**config.mk**
```make
export PLATFORM = ihp-sg13g2
export DESIGN_NAME = oled_text_arbiter_flat
export DESIGN_NICKNAME = d
export VERILOG_FILES = /design/src/rtl/oled_text_arbiter_if.sv /design/src/rtl/oled_text_arbiter.sv /design/src/flat_wrapper.sv
export SDC_FILE = /design/constraint.sdc
export NUM_CORES = 1
export LEC_CHECK = 0
export BUFFER_PORTS_ARGS = -buffer_cell sg13g2_buf_2
export CORE_AREA = 30 30 168 144
export DETAILED_ROUTE_END_ITERATION = 16
export DIE_AREA = 0 0 198 174
export RECOVER_POWER = 50
export SLEW_MARGIN = 20
export SYNTH_ARGS = -nofsm -noshare
export SYNTH_HDL_FRONTEND = slang
export SYNTH_SLANG_ARGS = --single-unit
```
**constraint.sdc**
```tcl
create_clock -name i_clk -period 1.46 [get_ports i_clk]
set_clock_uncertainty 0.2 [all_clocks]
set_input_delay 0.292 -clock i_clk [delete_from_list [all_inputs] [get_ports i_clk]]
set_output_delay 0.292 -clock i_clk [all_outputs]
set_load 0.03 [all_outputs]
```
**src/rtl/oled_text_arbiter_if.sv**
```systemverilog
// Request/response bundle between the two character writers, the arbiter and the
// oled command port.
interface oled_text_arbiter_if;
    logic [1:0]  req_valid;     // per-requester write request, held until acked
    logic [13:0] req_addr;      // {addr1[6:0], addr0[6:0]}
    logic [15:0] req_char;      // {char1, char0}
    logic [1:0]  req_ack;       // one-cycle accept pulse
    logic        clear_req;     // pulse: queue a display clear
    logic        oled_ready;
    logic [8:0]  oled_command;  // {rs, db[7:0]}
    logic        oled_strobe;
    logic        oled_wait;
    logic        init_done;
    logic        busy;

    // Arbiter side
    modport slave (
        input  req_valid, req_addr, req_char, clear_req, oled_ready,
        output req_ack, oled_command, oled_strobe, oled_wait, init_done, busy
    );

    // Requester / panel side
    modport master (
        output req_valid, req_addr, req_char, clear_req, oled_ready,
        input  req_ack, oled_command, oled_strobe, oled_wait, init_done, busy
    );
endinterface

```
**src/rtl/oled_text_arbiter.sv**
```systemverilog
// Character-mode command scheduler in front of the oled command port: runs the
// panel power-up sequence, then arbitrates two single-character writers and only
// sends a set-DDRAM-address when a write is not where the panel cursor already is.
module oled_text_arbiter (
    input  logic                  i_clk,
    input  logic                  i_reset,  // asynchronous, active-low
    oled_text_arbiter_if.slave    io_bus
);

    typedef enum logic [3:0] {
        StInit0, StInit1, StInit2, StInit3, StInit4,
        StIdle, StSendClear, StSendAddr, StSendData
    } state_e;

    state_e      r_state, w_state_d;
    logic [8:0]  r_cmd, w_cmd_d;
    logic        r_wait, w_wait_d;
    logic        r_strobe, w_strobe_d;
    logic [1:0]  r_ack, w_ack_d;
    logic        r_init_done, w_init_done_d;
    logic        r_clear_pending, w_clear_pending_d;
    logic        r_cur_valid, w_cur_valid_d;
    logic [6:0]  r_cursor, w_cursor_d;
    logic        r_rr, w_rr_d;          // requester favoured on a tie
    logic [6:0]  r_addr, w_addr_d;
    logic [7:0]  r_char, w_char_d;
    logic        w_issue;
    logic        w_grant;
    logic [6:0]  w_gnt_addr;

    // The panel accepts a command only when ready and not in the strobe cycle itself
    assign w_issue = io_bus.oled_ready && !r_strobe;

    // Next-state, command selection, arbitration and cursor tracking
    always_comb begin
        w_state_d         = r_state;
        w_cmd_d           = r_cmd;
        w_wait_d          = r_wait;
        w_strobe_d        = 1'b0;
        w_ack_d           = 2'b00;
        w_init_done_d     = r_init_done;
        w_clear_pending_d = r_clear_pending | io_bus.clear_req;
        w_cur_valid_d     = r_cur_valid;
        w_cursor_d        = r_cursor;
        w_rr_d            = r_rr;
        w_addr_d          = r_addr;
        w_char_d          = r_char;
        w_grant           = 1'b0;
        w_gnt_addr        = io_bus.req_addr[6:0];

        unique case (r_state)
            StInit0: if (w_issue) begin
                w_cmd_d = 9'h038; w_wait_d = 1'b1; w_strobe_d = 1'b1; w_state_d = StInit1;
            end
            StInit1: if (w_issue) begin
                w_cmd_d = 9'h00C; w_wait_d = 1'b1; w_strobe_d = 1'b1; w_state_d = StInit2;
            end
            StInit2: if (w_issue) begin
                w_cmd_d = 9'h001; w_wait_d = 1'b1; w_strobe_d = 1'b1; w_state_d = StInit3;
            end
            StInit3: if (w_issue) begin
                w_cmd_d = 9'h006; w_wait_d = 1'b1; w_strobe_d = 1'b1; w_state_d = StInit4;
            end
            StInit4: if (w_issue) begin
                w_cmd_d       = 9'h017;
                w_wait_d      = 1'b1;
                w_strobe_d    = 1'b1;
                w_init_done_d = 1'b1;
                w_cursor_d    = 7'h00;
                w_cur_valid_d = 1'b1;
                w_state_d     = StIdle;
            end
            StIdle: begin
                // A clear pulse arriving this very cycle already outranks pending writes
                if (w_clear_pending_d) begin
                    w_state_d = StSendClear;
                end else if (|io_bus.req_valid) begin
                    w_grant    = (io_bus.req_valid == 2'b11) ? r_rr : io_bus.req_valid[1];
                    w_ack_d    = w_grant ? 2'b10 : 2'b01;
                    w_rr_d     = ~w_grant;
                    w_gnt_addr = w_grant ? io_bus.req_addr[13:7] : io_bus.req_addr[6:0];
                    w_addr_d   = w_gnt_addr;
                    w_char_d   = w_grant ? io_bus.req_char[15:8] : io_bus.req_char[7:0];
                    w_state_d  = (r_cur_valid && w_gnt_addr == r_cursor) ? StSendData
                                                                          : StSendAddr;
                end
            end
            StSendClear: if (w_issue) begin
                w_cmd_d           = 9'h001;
                w_wait_d          = 1'b1;
                w_strobe_d        = 1'b1;
                // Pulses that land on the issue edge merge into this clear
                w_clear_pending_d = 1'b0;
                w_cursor_d        = 7'h00;
                w_cur_valid_d     = 1'b1;
                w_state_d         = StIdle;
            end
            StSendAddr: if (w_issue) begin
                w_cmd_d = {2'b01, r_addr}; w_wait_d = 1'b0; w_strobe_d = 1'b1;
                w_state_d = StSendData;
            end
            StSendData: if (w_issue) begin
                w_cmd_d    = {1'b1, r_char};
                w_wait_d   = 1'b0;
                w_strobe_d = 1'b1;
                // Follow the panel's auto-increment including the line wraps
                if (r_addr == 7'h27)      w_cursor_d = 7'h40;
                else if (r_addr == 7'h67) w_cursor_d = 7'h00;
                else                      w_cursor_d = r_addr + 7'd1;
                w_cur_valid_d = (r_addr <= 7'h27) || (r_addr >= 7'h40 && r_addr <= 7'h67);
                w_state_d     = StIdle;
            end
            default: w_state_d = StInit0;
        endcase
    end

    // State and output registers; reset abandons any in-flight command
    always_ff @(posedge i_clk or negedge i_reset) begin
        if (!i_reset) begin
            r_state         <= StInit0;
            r_cmd           <= 9'h000;
            r_wait          <= 1'b0;
            r_strobe        <= 1'b0;
            r_ack           <= 2'b00;
            r_init_done     <= 1'b0;
            r_clear_pending <= 1'b0;
            r_cur_valid     <= 1'b0;
            r_cursor        <= 7'h00;
            r_rr            <= 1'b0;
            r_addr          <= 7'h00;
            r_char          <= 8'h00;
        end else begin
            r_state         <= w_state_d;
            r_cmd           <= w_cmd_d;
            r_wait          <= w_wait_d;
            r_strobe        <= w_strobe_d;
            r_ack           <= w_ack_d;
            r_init_done     <= w_init_done_d;
            r_clear_pending <= w_clear_pending_d;
            r_cur_valid     <= w_cur_valid_d;
            r_cursor        <= w_cursor_d;
            r_rr            <= w_rr_d;
            r_addr          <= w_addr_d;
            r_char          <= w_char_d;
        end
    end

    assign io_bus.oled_command = r_cmd;
    assign io_bus.oled_wait    = r_wait;
    assign io_bus.oled_strobe  = r_strobe;
    assign io_bus.req_ack      = r_ack;
    assign io_bus.init_done    = r_init_done;
    assign io_bus.busy         = (r_state != StIdle);

endmodule

```
**src/flat_wrapper.sv**
```systemverilog
// flat-port wrapper written by rule: the top's interface ports become plain ports
module oled_text_arbiter_flat 
  (i_clk, i_reset, io_bus_req_valid, io_bus_req_addr, io_bus_req_char, io_bus_clear_req, io_bus_oled_ready, io_bus_req_ack, io_bus_oled_command, io_bus_oled_strobe, io_bus_oled_wait, io_bus_init_done, io_bus_busy);
  oled_text_arbiter_if io_bus_i ();
  input  logic i_clk;
  input  logic i_reset;
  input wire logic [$bits(io_bus_i.req_valid)-1:0] io_bus_req_valid;
  input wire logic [$bits(io_bus_i.req_addr)-1:0] io_bus_req_addr;
  input wire logic [$bits(io_bus_i.req_char)-1:0] io_bus_req_char;
  input wire logic [$bits(io_bus_i.clear_req)-1:0] io_bus_clear_req;
  input wire logic [$bits(io_bus_i.oled_ready)-1:0] io_bus_oled_ready;
  output wire logic [$bits(io_bus_i.req_ack)-1:0] io_bus_req_ack;
  output wire logic [$bits(io_bus_i.oled_command)-1:0] io_bus_oled_command;
  output wire logic [$bits(io_bus_i.oled_strobe)-1:0] io_bus_oled_strobe;
  output wire logic [$bits(io_bus_i.oled_wait)-1:0] io_bus_oled_wait;
  output wire logic [$bits(io_bus_i.init_done)-1:0] io_bus_init_done;
  output wire logic [$bits(io_bus_i.busy)-1:0] io_bus_busy;
  assign io_bus_i.req_valid = io_bus_req_valid;
  assign io_bus_i.req_addr = io_bus_req_addr;
  assign io_bus_i.req_char = io_bus_req_char;
  assign io_bus_i.clear_req = io_bus_clear_req;
  assign io_bus_i.oled_ready = io_bus_oled_ready;
  assign io_bus_req_ack = io_bus_i.req_ack;
  assign io_bus_oled_command = io_bus_i.oled_command;
  assign io_bus_oled_strobe = io_bus_i.oled_strobe;
  assign io_bus_oled_wait = io_bus_i.oled_wait;
  assign io_bus_init_done = io_bus_i.init_done;
  assign io_bus_busy = io_bus_i.busy;
  oled_text_arbiter u_core (.i_clk(i_clk), .i_reset(i_reset), .io_bus(io_bus_i));
endmodule
```
==> impl_metrics.py, run 1 <==
metrics = {
    "status": {
        "outcome": "complete, no violations",
    },
    "timing": {
        "tns_ps": 0,
        "drv_fanout": 0,
        "drv_slew": 0,
        "finalHoldViolations": 0,
        "worst_pin_slew_ps": 236,
        "relSlewSlack_pct": 90.6,
        "finalCritPeriodShare_pct": 97.3,
        "finalSetupViolations": 0,
        "timing.fmax_mhz": 704,
        "rsz0062_at_grt": "true",
        "min_period_ps": 1420,
    },
    "routing": {
        "drt-vias-per-instance": 5.82,
        "wl_mm": 10.4,
        "num_vias": 2253,
        "drc_errors": 0,
        "drtIter0Drc": 95,
        "wl_per_cell_um": 26.9,
        "first_pass_iters": 4,
        "postRouteAntennaNets": 0,
    },
    "placed_design": {
        "place_hpwl_mm": 8.51,
        "placed_cells": 368,
        "port_buffers": 50,
        "place_congestion": 0.530,
    },
    "clock_network": {
        "clk_pin_slew_ps": 50,
        "htree_levels": 3,
        "clkSinkCount": 43,
        "cts_tree": "done",
        "cts_root_buffer": "buf_4",
        "insertion_delay_ps": 240,
        "clockBufferDepth": 2,
        "numCtsBuffers": 9,
    },
    "synth": {
        "yosys.area_share.simple_pct": 17.9,
        "synthTopCellsByArea": "dfrbpq_1, mux2_1, o21ai_1",
        "synth_compound_area_share_pct": 14.6,
        "synthMuxAreaShare_pct": 11.7,
        "synth_comb_area_leader": "simple AND/OR/NAND/NOR gates",
        "yosysTopAreaCellShare_pct": 46.8,
        "syn_nets": 299,
        "yosys_warnings": 1,
        "ys_ff_latch": 43,
        "synth_top_area_cell": "dfrbpq_1",
        "syn-instance-count": 263,
        "yosys.area_share.xor_xnor_pct": 2.90,
        "ys_seq_area_share_pct": 46.8,
        "synthTopCellsByCount": "dfrbpq_1, mux2_1, o21ai_1, nor2b_1, inv_1",
        "yosysMostFrequentCell": "dfrbpq_1",
        "syn_area_um2": 4500,
        "synth_area_per_cell_um2": 17.1,
        "ys_types": 31,
        "ys.flop_type": "dfrbpq_1",
    },
    "finish": {
        "num-nets-final": 420,
        "seq_area_um2": 2110,
        "multi_input_area_um2": 2120,
        "final_cells": 387,
        "num_antenna_cells": 0,
        "area_growth_pct": 24.8,
        "drive_above_1_share_pct": 21.4,
        "fill_cells": 1049,
    },
    "critical_path": {
        "required_ps": 1380,
        "cp_max_fo": 4,
        "cp-end-kind": "flip-flop",
        "critPathLaunchType": "flip-flop",
        "rrSetupSlack_ps": 40,
        "crit_arrival_ps": 1340,
        "crit_type": "reg2reg",
    },
    "die": {
        "rows": 30,
        "tap-cell-count": 0,
        "start_util_pct": 28.8,
        "die_h_um": 174,
        "coreArea_um2": 15600,
        "die_w_um": 198,
        "die_area_um2": 34500,
        "io_pins": 51,
    },
    "grt": {
        "overflow": 0,
        "grt_max_degree": 9,
        "grt_pass1_vias": 2407,
        "grt-busiest-layer": "Metal2",
        "antenna_found_initial": 0,
        "grt_pass1_wl_mm": 16.0,
        "grt_use_metal4_pct": 0,
        "use_metal2_pct": 10.1,
        "grt_util_metal3_pct": 6.84,
        "grt_use_total_pct": 4.16,
    },
    "power": {
        "p_leak_nw": 647,
        "ir_drop_mv": 5.76,
        "p_total_mw": 5.03,
        "p_per_area_nw_per_um2": 895,
    },
    "job": {
        "max_cap_viol_count": 0,
    },
    "min_path": {
        "min_path_type": "reg2reg",
    },
}
## stage by stage
stage	setup WS [ps]	hold slack (ps)	instance area (um2)	utilization, %
floorplan	10.9	69.1	4500	-
global route	-22.9	68.9	5610	35.9
detailed placement	-156	77.4	5440	34.8
finish	39.4	88.1	5610	35.9
CTS	3.70	68.0	5600	35.8
global placement	-135	76.0	5440	34.8
## critical path, stage by stage (launching register included)
cell	delay, ps
dfrbpq_2	200
nand2b_2	130
buf_1	90
nand2_2	50
mux2_2	200
nor2b_1	100
nor4_2	200
a21o_1	140
## where the power goes
group          internal (mW)  switching [mW]
sequential              2.30           0.254
combinational          0.916            1.04
clock                  0.237           0.281
total                   3.45            1.58
## cell families (layout without fill, tap and decap cells)
logic type | after synthesis | in the layout
multiplexers | 29 | 29
XOR/XNOR | 9 | 9
AND/OR/NAND/NOR | 86 | 86
buffers and inverters | 33 | 157
flip-flops | 43 | 43
AO/OA/AOI/OAI | 63 | 63
## layer usage
metal | routed length [um] | vias up
Metal1 | - | 1213
Metal2 | 5370 | 988
Metal3 | 4750 | 52
Metal4 | 273 | 0
Metal5 | 0 | -
## path summary, 6_finish.rpt
check	to	depth (start not counted)	start
worst min register to register	u_core.io_bus.oled_command[2]$_DFFE_PN0P_	2	u_core.io_bus.oled_command[2]$_DFFE_PN0P_
max in group asynchronous	u_core.io_bus.oled_command[1]$_DFFE_PN0P_	3	i_reset
worst max-delay path	u_core.r_state[3]$_DFFE_PN0P_	7	u_core.r_rr$_DFFE_PN0P_
worst max register to register	u_core.r_state[3]$_DFFE_PN0P_	7	u_core.r_rr$_DFFE_PN0P_
min in group asynchronous	u_core.r_addr[1]$_DFFE_PN0P_	1	i_reset
worst min-delay path	u_core.io_bus.oled_command[2]$_DFFE_PN0P_	2	u_core.io_bus.oled_command[2]$_DFFE_PN0P_
## final cells by class
type	count	share of cell area (%)
repair buffers	126	20.0
clock inverters	5	0.485
flip-flops and latches	43	37.6
multi-input cells	187	37.8
clock buffers	9	2.33
inverters	17	1.68
## state kept, by name, indices dropped and copies added (netlist names)
signal,flops
u_core.io_bus.req_ack,2
u_core.r_addr,7
u_core.io_bus.oled_command,9
u_core.io_bus.oled_wait,1
u_core.io_bus.init_done,1
u_core.io_bus.oled_strobe,1
u_core.r_state,4
u_core.r_char,8
u_core.r_clear_pending,1
u_core.r_rr,1
u_core.r_cursor,7
u_core.r_cur_valid,1
## layout by cell type, fill, tap and decap left out, drive strengths merged
master,instances
a21o,10
a21oi,12
a221oi,7
a22oi,7
and2,2
buf,135
dfrbpq,43
inv,22
mux2,29
nand2,16
nand2b,5
nand3,6
nand3b,1
nand4,2
nor2,12
nor2b,18
nor3,16
nor4,6
o21ai,27
or4,2
xnor2,3
xor2,6
## timing repair
action | 4_1_cts | 5_1_grt
hold buffers | 0 | 0
gates resized for setup | 0 | 5
endpoints found under the setup margin | 0 | 15
setup buffers | 0 | 5
No activity file was read; power rests on OpenSTA's default activity.
==> run 2, diff against run 1 <==
==> constraint.sdc (replaced) <==
create_clock -name i_clk -period 1.8 [get_ports i_clk]
set_clock_uncertainty 0.2 [all_clocks]
set_input_delay 0.36 -clock i_clk [delete_from_list [all_inputs] [get_ports i_clk]]
set_output_delay 0.36 -clock i_clk [all_outputs]
set_load 0.03 [all_outputs]
==> impl_metrics.py, run 2 (synthesis gave the netlist of run 1 again) <==
metrics = {
    "finish": {
        "drive_above_1_share_pct": 19.0,
        "fill_cells": 1045,
        "num-nets-final": 370,
        "final_cells": 337,
        "final_cell_mix": "buf_2, dfrbpq_1, buf_1",
        "largest_reg_flops": 9,
        "area_growth_pct": 14.0,
        "num_antenna_cells": 0,
        "mostFrequentLayoutCell": "buf_2",
        "post-route-util_pct": 32.8,
    },
    "die": {
        "io_pins": 51,
        "die_area_um2": 34500,
        "rows": 30,
        "die_h_um": 174,
        "die_w_um": 198,
        "tap-cell-count": 0,
        "coreArea_um2": 15600,
        "start_util_pct": 28.8,
    },
    "critical_path": {
        "crit_type": "reg2reg",
        "critPathLaunchType": "flip-flop",
        "cp-end-kind": "flip-flop",
        "crit_arrival_ps": 1590,
        "cp_max_fo": 8,
        "reg2reg_depth": 7,
        "crit_path_top_delay_cell": "dfrbpq_1",
        "max_stage_delay_ps": 280,
        "r2r_end": "u_core.r_cursor[2]$_DFFE_PN0P_",
        "rrSetupSlack_ps": 130,
        "crit_end": "u_core.r_cursor[2]$_DFFE_PN0P_",
        "cp_cell_sequence": "buf_1, nor2b_1, a21o_1, nand3b_1, buf_1, nor3_1, a21o_1",
        "required_ps": 1720,
        "timing.rr.start": "u_core.r_state[2]$_DFFE_PN0P_",
        "critPathLaunch": "u_core.r_state[2]$_DFFE_PN0P_",
    },
    "grt": {
        "grt_use_total_pct": 3.97,
        "grt_pass1_vias": 2256,
        "antenna_found_initial": 0,
        "grt_max_degree": 9,
        "grt_pass1_wl_mm": 15.3,
        "overflow": 0,
    },
    "timing": {
        "timing.fmax_mhz": 598,
        "rsz0062_at_grt": "false",
        "finalSetupViolations": 0,
        "tns_ps": 0,
        "finalHoldViolations": 0,
        "fin_ws_ps": 128,
        "worst_pin_slew_ps": 393,
        "min_period_ps": 1670,
        "finalCritPeriodShare_pct": 92.9,
        "drv_slew": 0,
        "holdWs_ps": 84.7,
        "drv_fanout": 0,
        "relSlewSlack_pct": 84.3,
    },
    "routing": {
        "num_vias": 2145,
        "drc_errors": 0,
        "first_pass_iters": 4,
        "wl_per_cell_um": 29.7,
        "drtIter0Drc": 95,
        "postRouteAntennaNets": 0,
        "wl_mm": 10.0,
        "drt-vias-per-instance": 6.36,
    },
    "clock_network": {
        "cts_resized": 0,
        "cts_setup_buffers": 0,
        "ctsHoldBuffers": 0,
        "cts_tree": "done",
        "insertion_delay_ps": 230,
        "clockBufferDepth": 2,
        "clk_pin_slew_ps": 50,
        "clkSinkCount": 43,
        "numCtsBuffers": 9,
        "htree_levels": 3,
        "cts_root_buffer": "buf_4",
    },
    "placed_design": {
        "place_congestion": 0.532,
        "dp_slack_ps": 92.6,
        "placed_cells": 323,
        "port_buffers": 50,
        "place_hpwl_mm": 8.21,
    },
    "min_path": {
        "min_path_type": "reg2reg",
    },
    "status": {
        "outcome": "complete, no violations",
    },
    "power": {
        "ir_drop_mv": 7.82,
        "p_leak_nw": 674,
        "p_per_area_nw_per_um2": 759,
    },
    "job": {
        "max_cap_viol_count": 0,
    },
}
run 2: layout make-up:
type | instances | area [um2] | area share [%]
Clock inverter | 5 | 27.2 | 0.530
Multi-Input combinational cell | 187 | 2120 | 41.4
Timing Repair Buffer | 76 | 650 | 12.7
Sequential cell | 43 | 2110 | 41.1
Clock buffer | 9 | 131 | 2.55
Inverter | 17 | 94.3 | 1.84
run 2: worst min-delay path by stage:
stage	start	endpoint	cells past startpoint
after floorplan	u_core.r_cur_valid$_DFFE_PN0P_	u_core.r_cur_valid$_DFFE_PN0P_	2
after global placement	u_core.io_bus.oled_command[2]$_DFFE_PN0P_	u_core.io_bus.oled_command[2]$_DFFE_PN0P_	2
after detailed placement	u_core.io_bus.init_done$_DFFE_PN0P_	u_core.io_bus.init_done$_DFFE_PN0P_	1
after CTS	u_core.io_bus.oled_command[2]$_DFFE_PN0P_	u_core.io_bus.oled_command[2]$_DFFE_PN0P_	2
after global routing	u_core.io_bus.init_done$_DFFE_PN0P_	u_core.io_bus.init_done$_DFFE_PN0P_	1
final	u_core.io_bus.oled_command[2]$_DFFE_PN0P_	u_core.io_bus.oled_command[2]$_DFFE_PN0P_	2
run 2: routing by layer:
layer	routed length, um	up-vias	GRT usage (%)
Metal2	5200	987	9.90
Metal3	4520	51	6.31
Metal4	275	0	0
Metal5	0	-	0
Metal1	-	1107	-
run 2: per-stage QoR:
stage | instance area [um2] | power (mW)
after floorplan | 4500 | 3.10
after global placement | 4980 | 3.49
after detailed placement | 4980 | 3.51
after CTS | 5140 | 3.93
after global routing | 5130 | 4.13
final | 5130 | 3.90
run 2: critical path, delay by kind of cell, from the launching register on:
kind	cells	cell delay, ps
AO/OA/AOI/OAI	2	200
AND/OR/NAND/NOR	3	510
buffers and inverters	2	360
flip-flops	1	280
run 2: power breakdown:
part / switching (mW) / internal (mW)
clock network: 0.219 / 0.192
registers: 0.236 / 1.86
logic: 0.784 / 0.608
total: 1.24 / 2.66
==> run 3, diff against run 2 <==
==> constraint.sdc (replaced) <==
create_clock -name i_clk -period 1.4 [get_ports i_clk]
set_clock_uncertainty 0.2 [all_clocks]
set_input_delay 0.28 -clock i_clk [delete_from_list [all_inputs] [get_ports i_clk]]
set_output_delay 0.28 -clock i_clk [all_outputs]
set_load 0.03 [all_outputs]
==> impl_metrics.py, run 3 (synthesis gave the netlist of run 1 again) <==
metrics = {
    "status": {
        "outcome": "finished with violations",
        "violations": "negative setup slack",
    },
    "routing": {
        "drt-vias-per-instance": 5.79,
        "wl_mm": 10.8,
        "wl_metal3_mm": 4.65,
        "num_vias": 2333,
        "drc_errors": 0,
        "wl_metal4_um": 272,
        "wl_per_cell_um": 26.8,
        "first_pass_iters": 4,
        "wl_metal2_mm": 5.87,
        "drtIter0Drc": 96,
        "postRouteAntennaNets": 0,
    },
    "placed_design": {
        "place_congestion": 0.529,
        "place_hpwl_mm": 8.77,
        "dpl_cell_area_um2": 5520,
        "dp_slack_ps": -214,
        "port_buffers": 50,
    },
    "critical_path": {
        "required_ps": 1310,
        "timing.rr.start": "u_core.r_rr$_DFFE_PN0P_",
        "critPathLaunchType": "flip-flop",
        "cp_max_fo": 6,
        "crit_type": "reg2reg",
        "rrSetupSlack_ps": -30,
        "crit_arrival_ps": 1340,
        "cp-end-kind": "flip-flop",
        "reg2reg_depth": 6,
        "r2r_end": "u_core.r_state[3]$_DFFE_PN0P_",
    },
    "timing": {
        "timing.fmax_mhz": 699,
        "finalHoldViolations": 0,
        "finalSetupViolations": 3,
        "drv_slew": 0,
        "relSlewSlack_pct": 91.0,
        "finalCritPeriodShare_pct": 102,
        "fin_ws_ps": -31.3,
        "holdWs_ps": 72.4,
        "rsz0062_at_grt": "true",
        "min_period_ps": 1430,
        "worst_pin_slew_ps": 225,
        "drv_fanout": 0,
    },
    "die": {
        "start_util_pct": 28.8,
        "rows": 30,
        "io_pins": 51,
        "die_w_um": 198,
        "die_area_um2": 34500,
        "tap-cell-count": 0,
        "coreArea_um2": 15600,
        "die_h_um": 174,
    },
    "min_path": {
        "hold_depth": 3,
        "holdCritStartpoint": "io_bus_clear_req",
        "hold_end": "u_core.r_clear_pending$_DFF_PN0_",
        "min_path_type": "in2reg",
    },
    "power": {
        "clockPowerShare_pct": 9.8,
        "p_leak_nw": 641,
        "p_total_mw": 5.37,
        "ir_drop_mv": 7.58,
        "internal-power_mw": 3.68,
        "switchingPower_mw": 1.69,
        "seqPwrFrac_pct": 49.2,
        "p_per_area_nw_per_um2": 927,
        "power.share.switching_pct": 31.5,
        "combPwrFrac_pct": 41.0,
    },
    "grt": {
        "antenna_found_initial": 0,
        "grt_pass1_vias": 2490,
        "overflow": 0,
        "grt_max_degree": 9,
        "grt_use_total_pct": 4.32,
        "grt_pass1_wl_mm": 16.8,
    },
    "clock_network": {
        "insertion_delay_ps": 230,
        "clkSinkCount": 43,
        "clk_pin_slew_ps": 50,
        "ctsHoldBuffers": 0,
        "htree_levels": 3,
        "cts_tree": "done",
        "numCtsBuffers": 9,
        "cts_root_buffer": "buf_4",
        "clockBufferDepth": 2,
    },
    "finish": {
        "mostFrequentLayoutCell": "buf_1",
        "num-nets-final": 436,
        "fill_cells": 1028,
        "num_antenna_cells": 0,
        "largest_reg_flops": 9,
        "drive_above_1_share_pct": 24.3,
        "post-route-util_pct": 37.1,
        "area_growth_pct": 28.7,
        "final_cell_mix": "buf_1, buf_2, dfrbpq_1",
        "final_cell_area_um2": 5790,
    },
    "job": {
        "max_cap_viol_count": 0,
    },
}
[run 3: routing by layer]
| metal | up-vias | GRT usage, % | share of wire [%] |
|---|---|---|---|
| Metal1 | 1245 | - | - |
| Metal2 | 1040 | 11.0 | 54 |
| Metal3 | 48 | 6.73 | 43 |
| Metal4 | 0 | 0 | 2.5 |
| Metal5 | - | 0 | 0 |
[run 3: stage by stage]
step / instances / TNS, ps
finish: 403 / -60.1
floorplan: 263 / -146
global placement: 381 / -994
CTS: 397 / -96.4
global route: 403 / -644
detailed placement: 381 / -1560
[run 3: cell type report]
type	count	area, um2	area share (%)
multi-input cells	187	2160	37.2
clock inverters	5	27.2	0.470
repair buffers	142	1270	21.9
inverters	17	96.2	1.66
clock buffers	9	131	2.26
flip-flops and latches	43	2110	36.5
[run 3: how the worst max path moves through the flow]
stage / from / endpoint / slack [ps] / cells after the start
after global placement: io_bus_req_valid[0] / u_core.r_state[3]$_DFFE_PN0P_ / -160 / 7
final: u_core.r_rr$_DFFE_PN0P_ / u_core.r_state[3]$_DFFE_PN0P_ / -30 / 6
after CTS: u_core.r_rr$_DFFE_PN0P_ / u_core.r_state[0]$_DFFE_PN0P_ / -40 / 6
after detailed placement: io_bus_req_valid[0] / u_core.r_state[3]$_DFFE_PN0P_ / -210 / 7
after global routing: u_core.r_rr$_DFFE_PN0P_ / u_core.r_state[3]$_DFFE_PN0P_ / -100 / 6
after floorplan: u_core.r_state[0]$_DFFE_PN0P_ / u_core.r_addr[3]$_DFFE_PN0P_ / -10 / 7
[run 3: timing repair]
| action | 4_1_cts | 5_1_grt |
|---|---|---|
| gates resized for setup | 7 | 6 |
| pin swaps | 7 | 8 |
| setup buffers | 2 | 6 |
| endpoints found under the setup margin | 26 | 33 |
| gates cloned | 0 | 0 |
[run 3: critical path: stages (launching register included)]
cell	delay (ps)
dfrbpq_2	200
nand2b_2	170
nand3_1	90
a21oi_1	70
or4_1	240
nor4_2	190
a21o_1	150
[run 3: power by group through the flow]
stage	combinational (mW)	clock (mW)	sequential, mW
floorplan	1.26	0	2.72
global placement	2.08	0	2.66
detailed placement	2.12	0	2.67
CTS	2.16	0.534	2.66
global route	2.44	0.583	2.70
finish	2.20	0.523	2.64
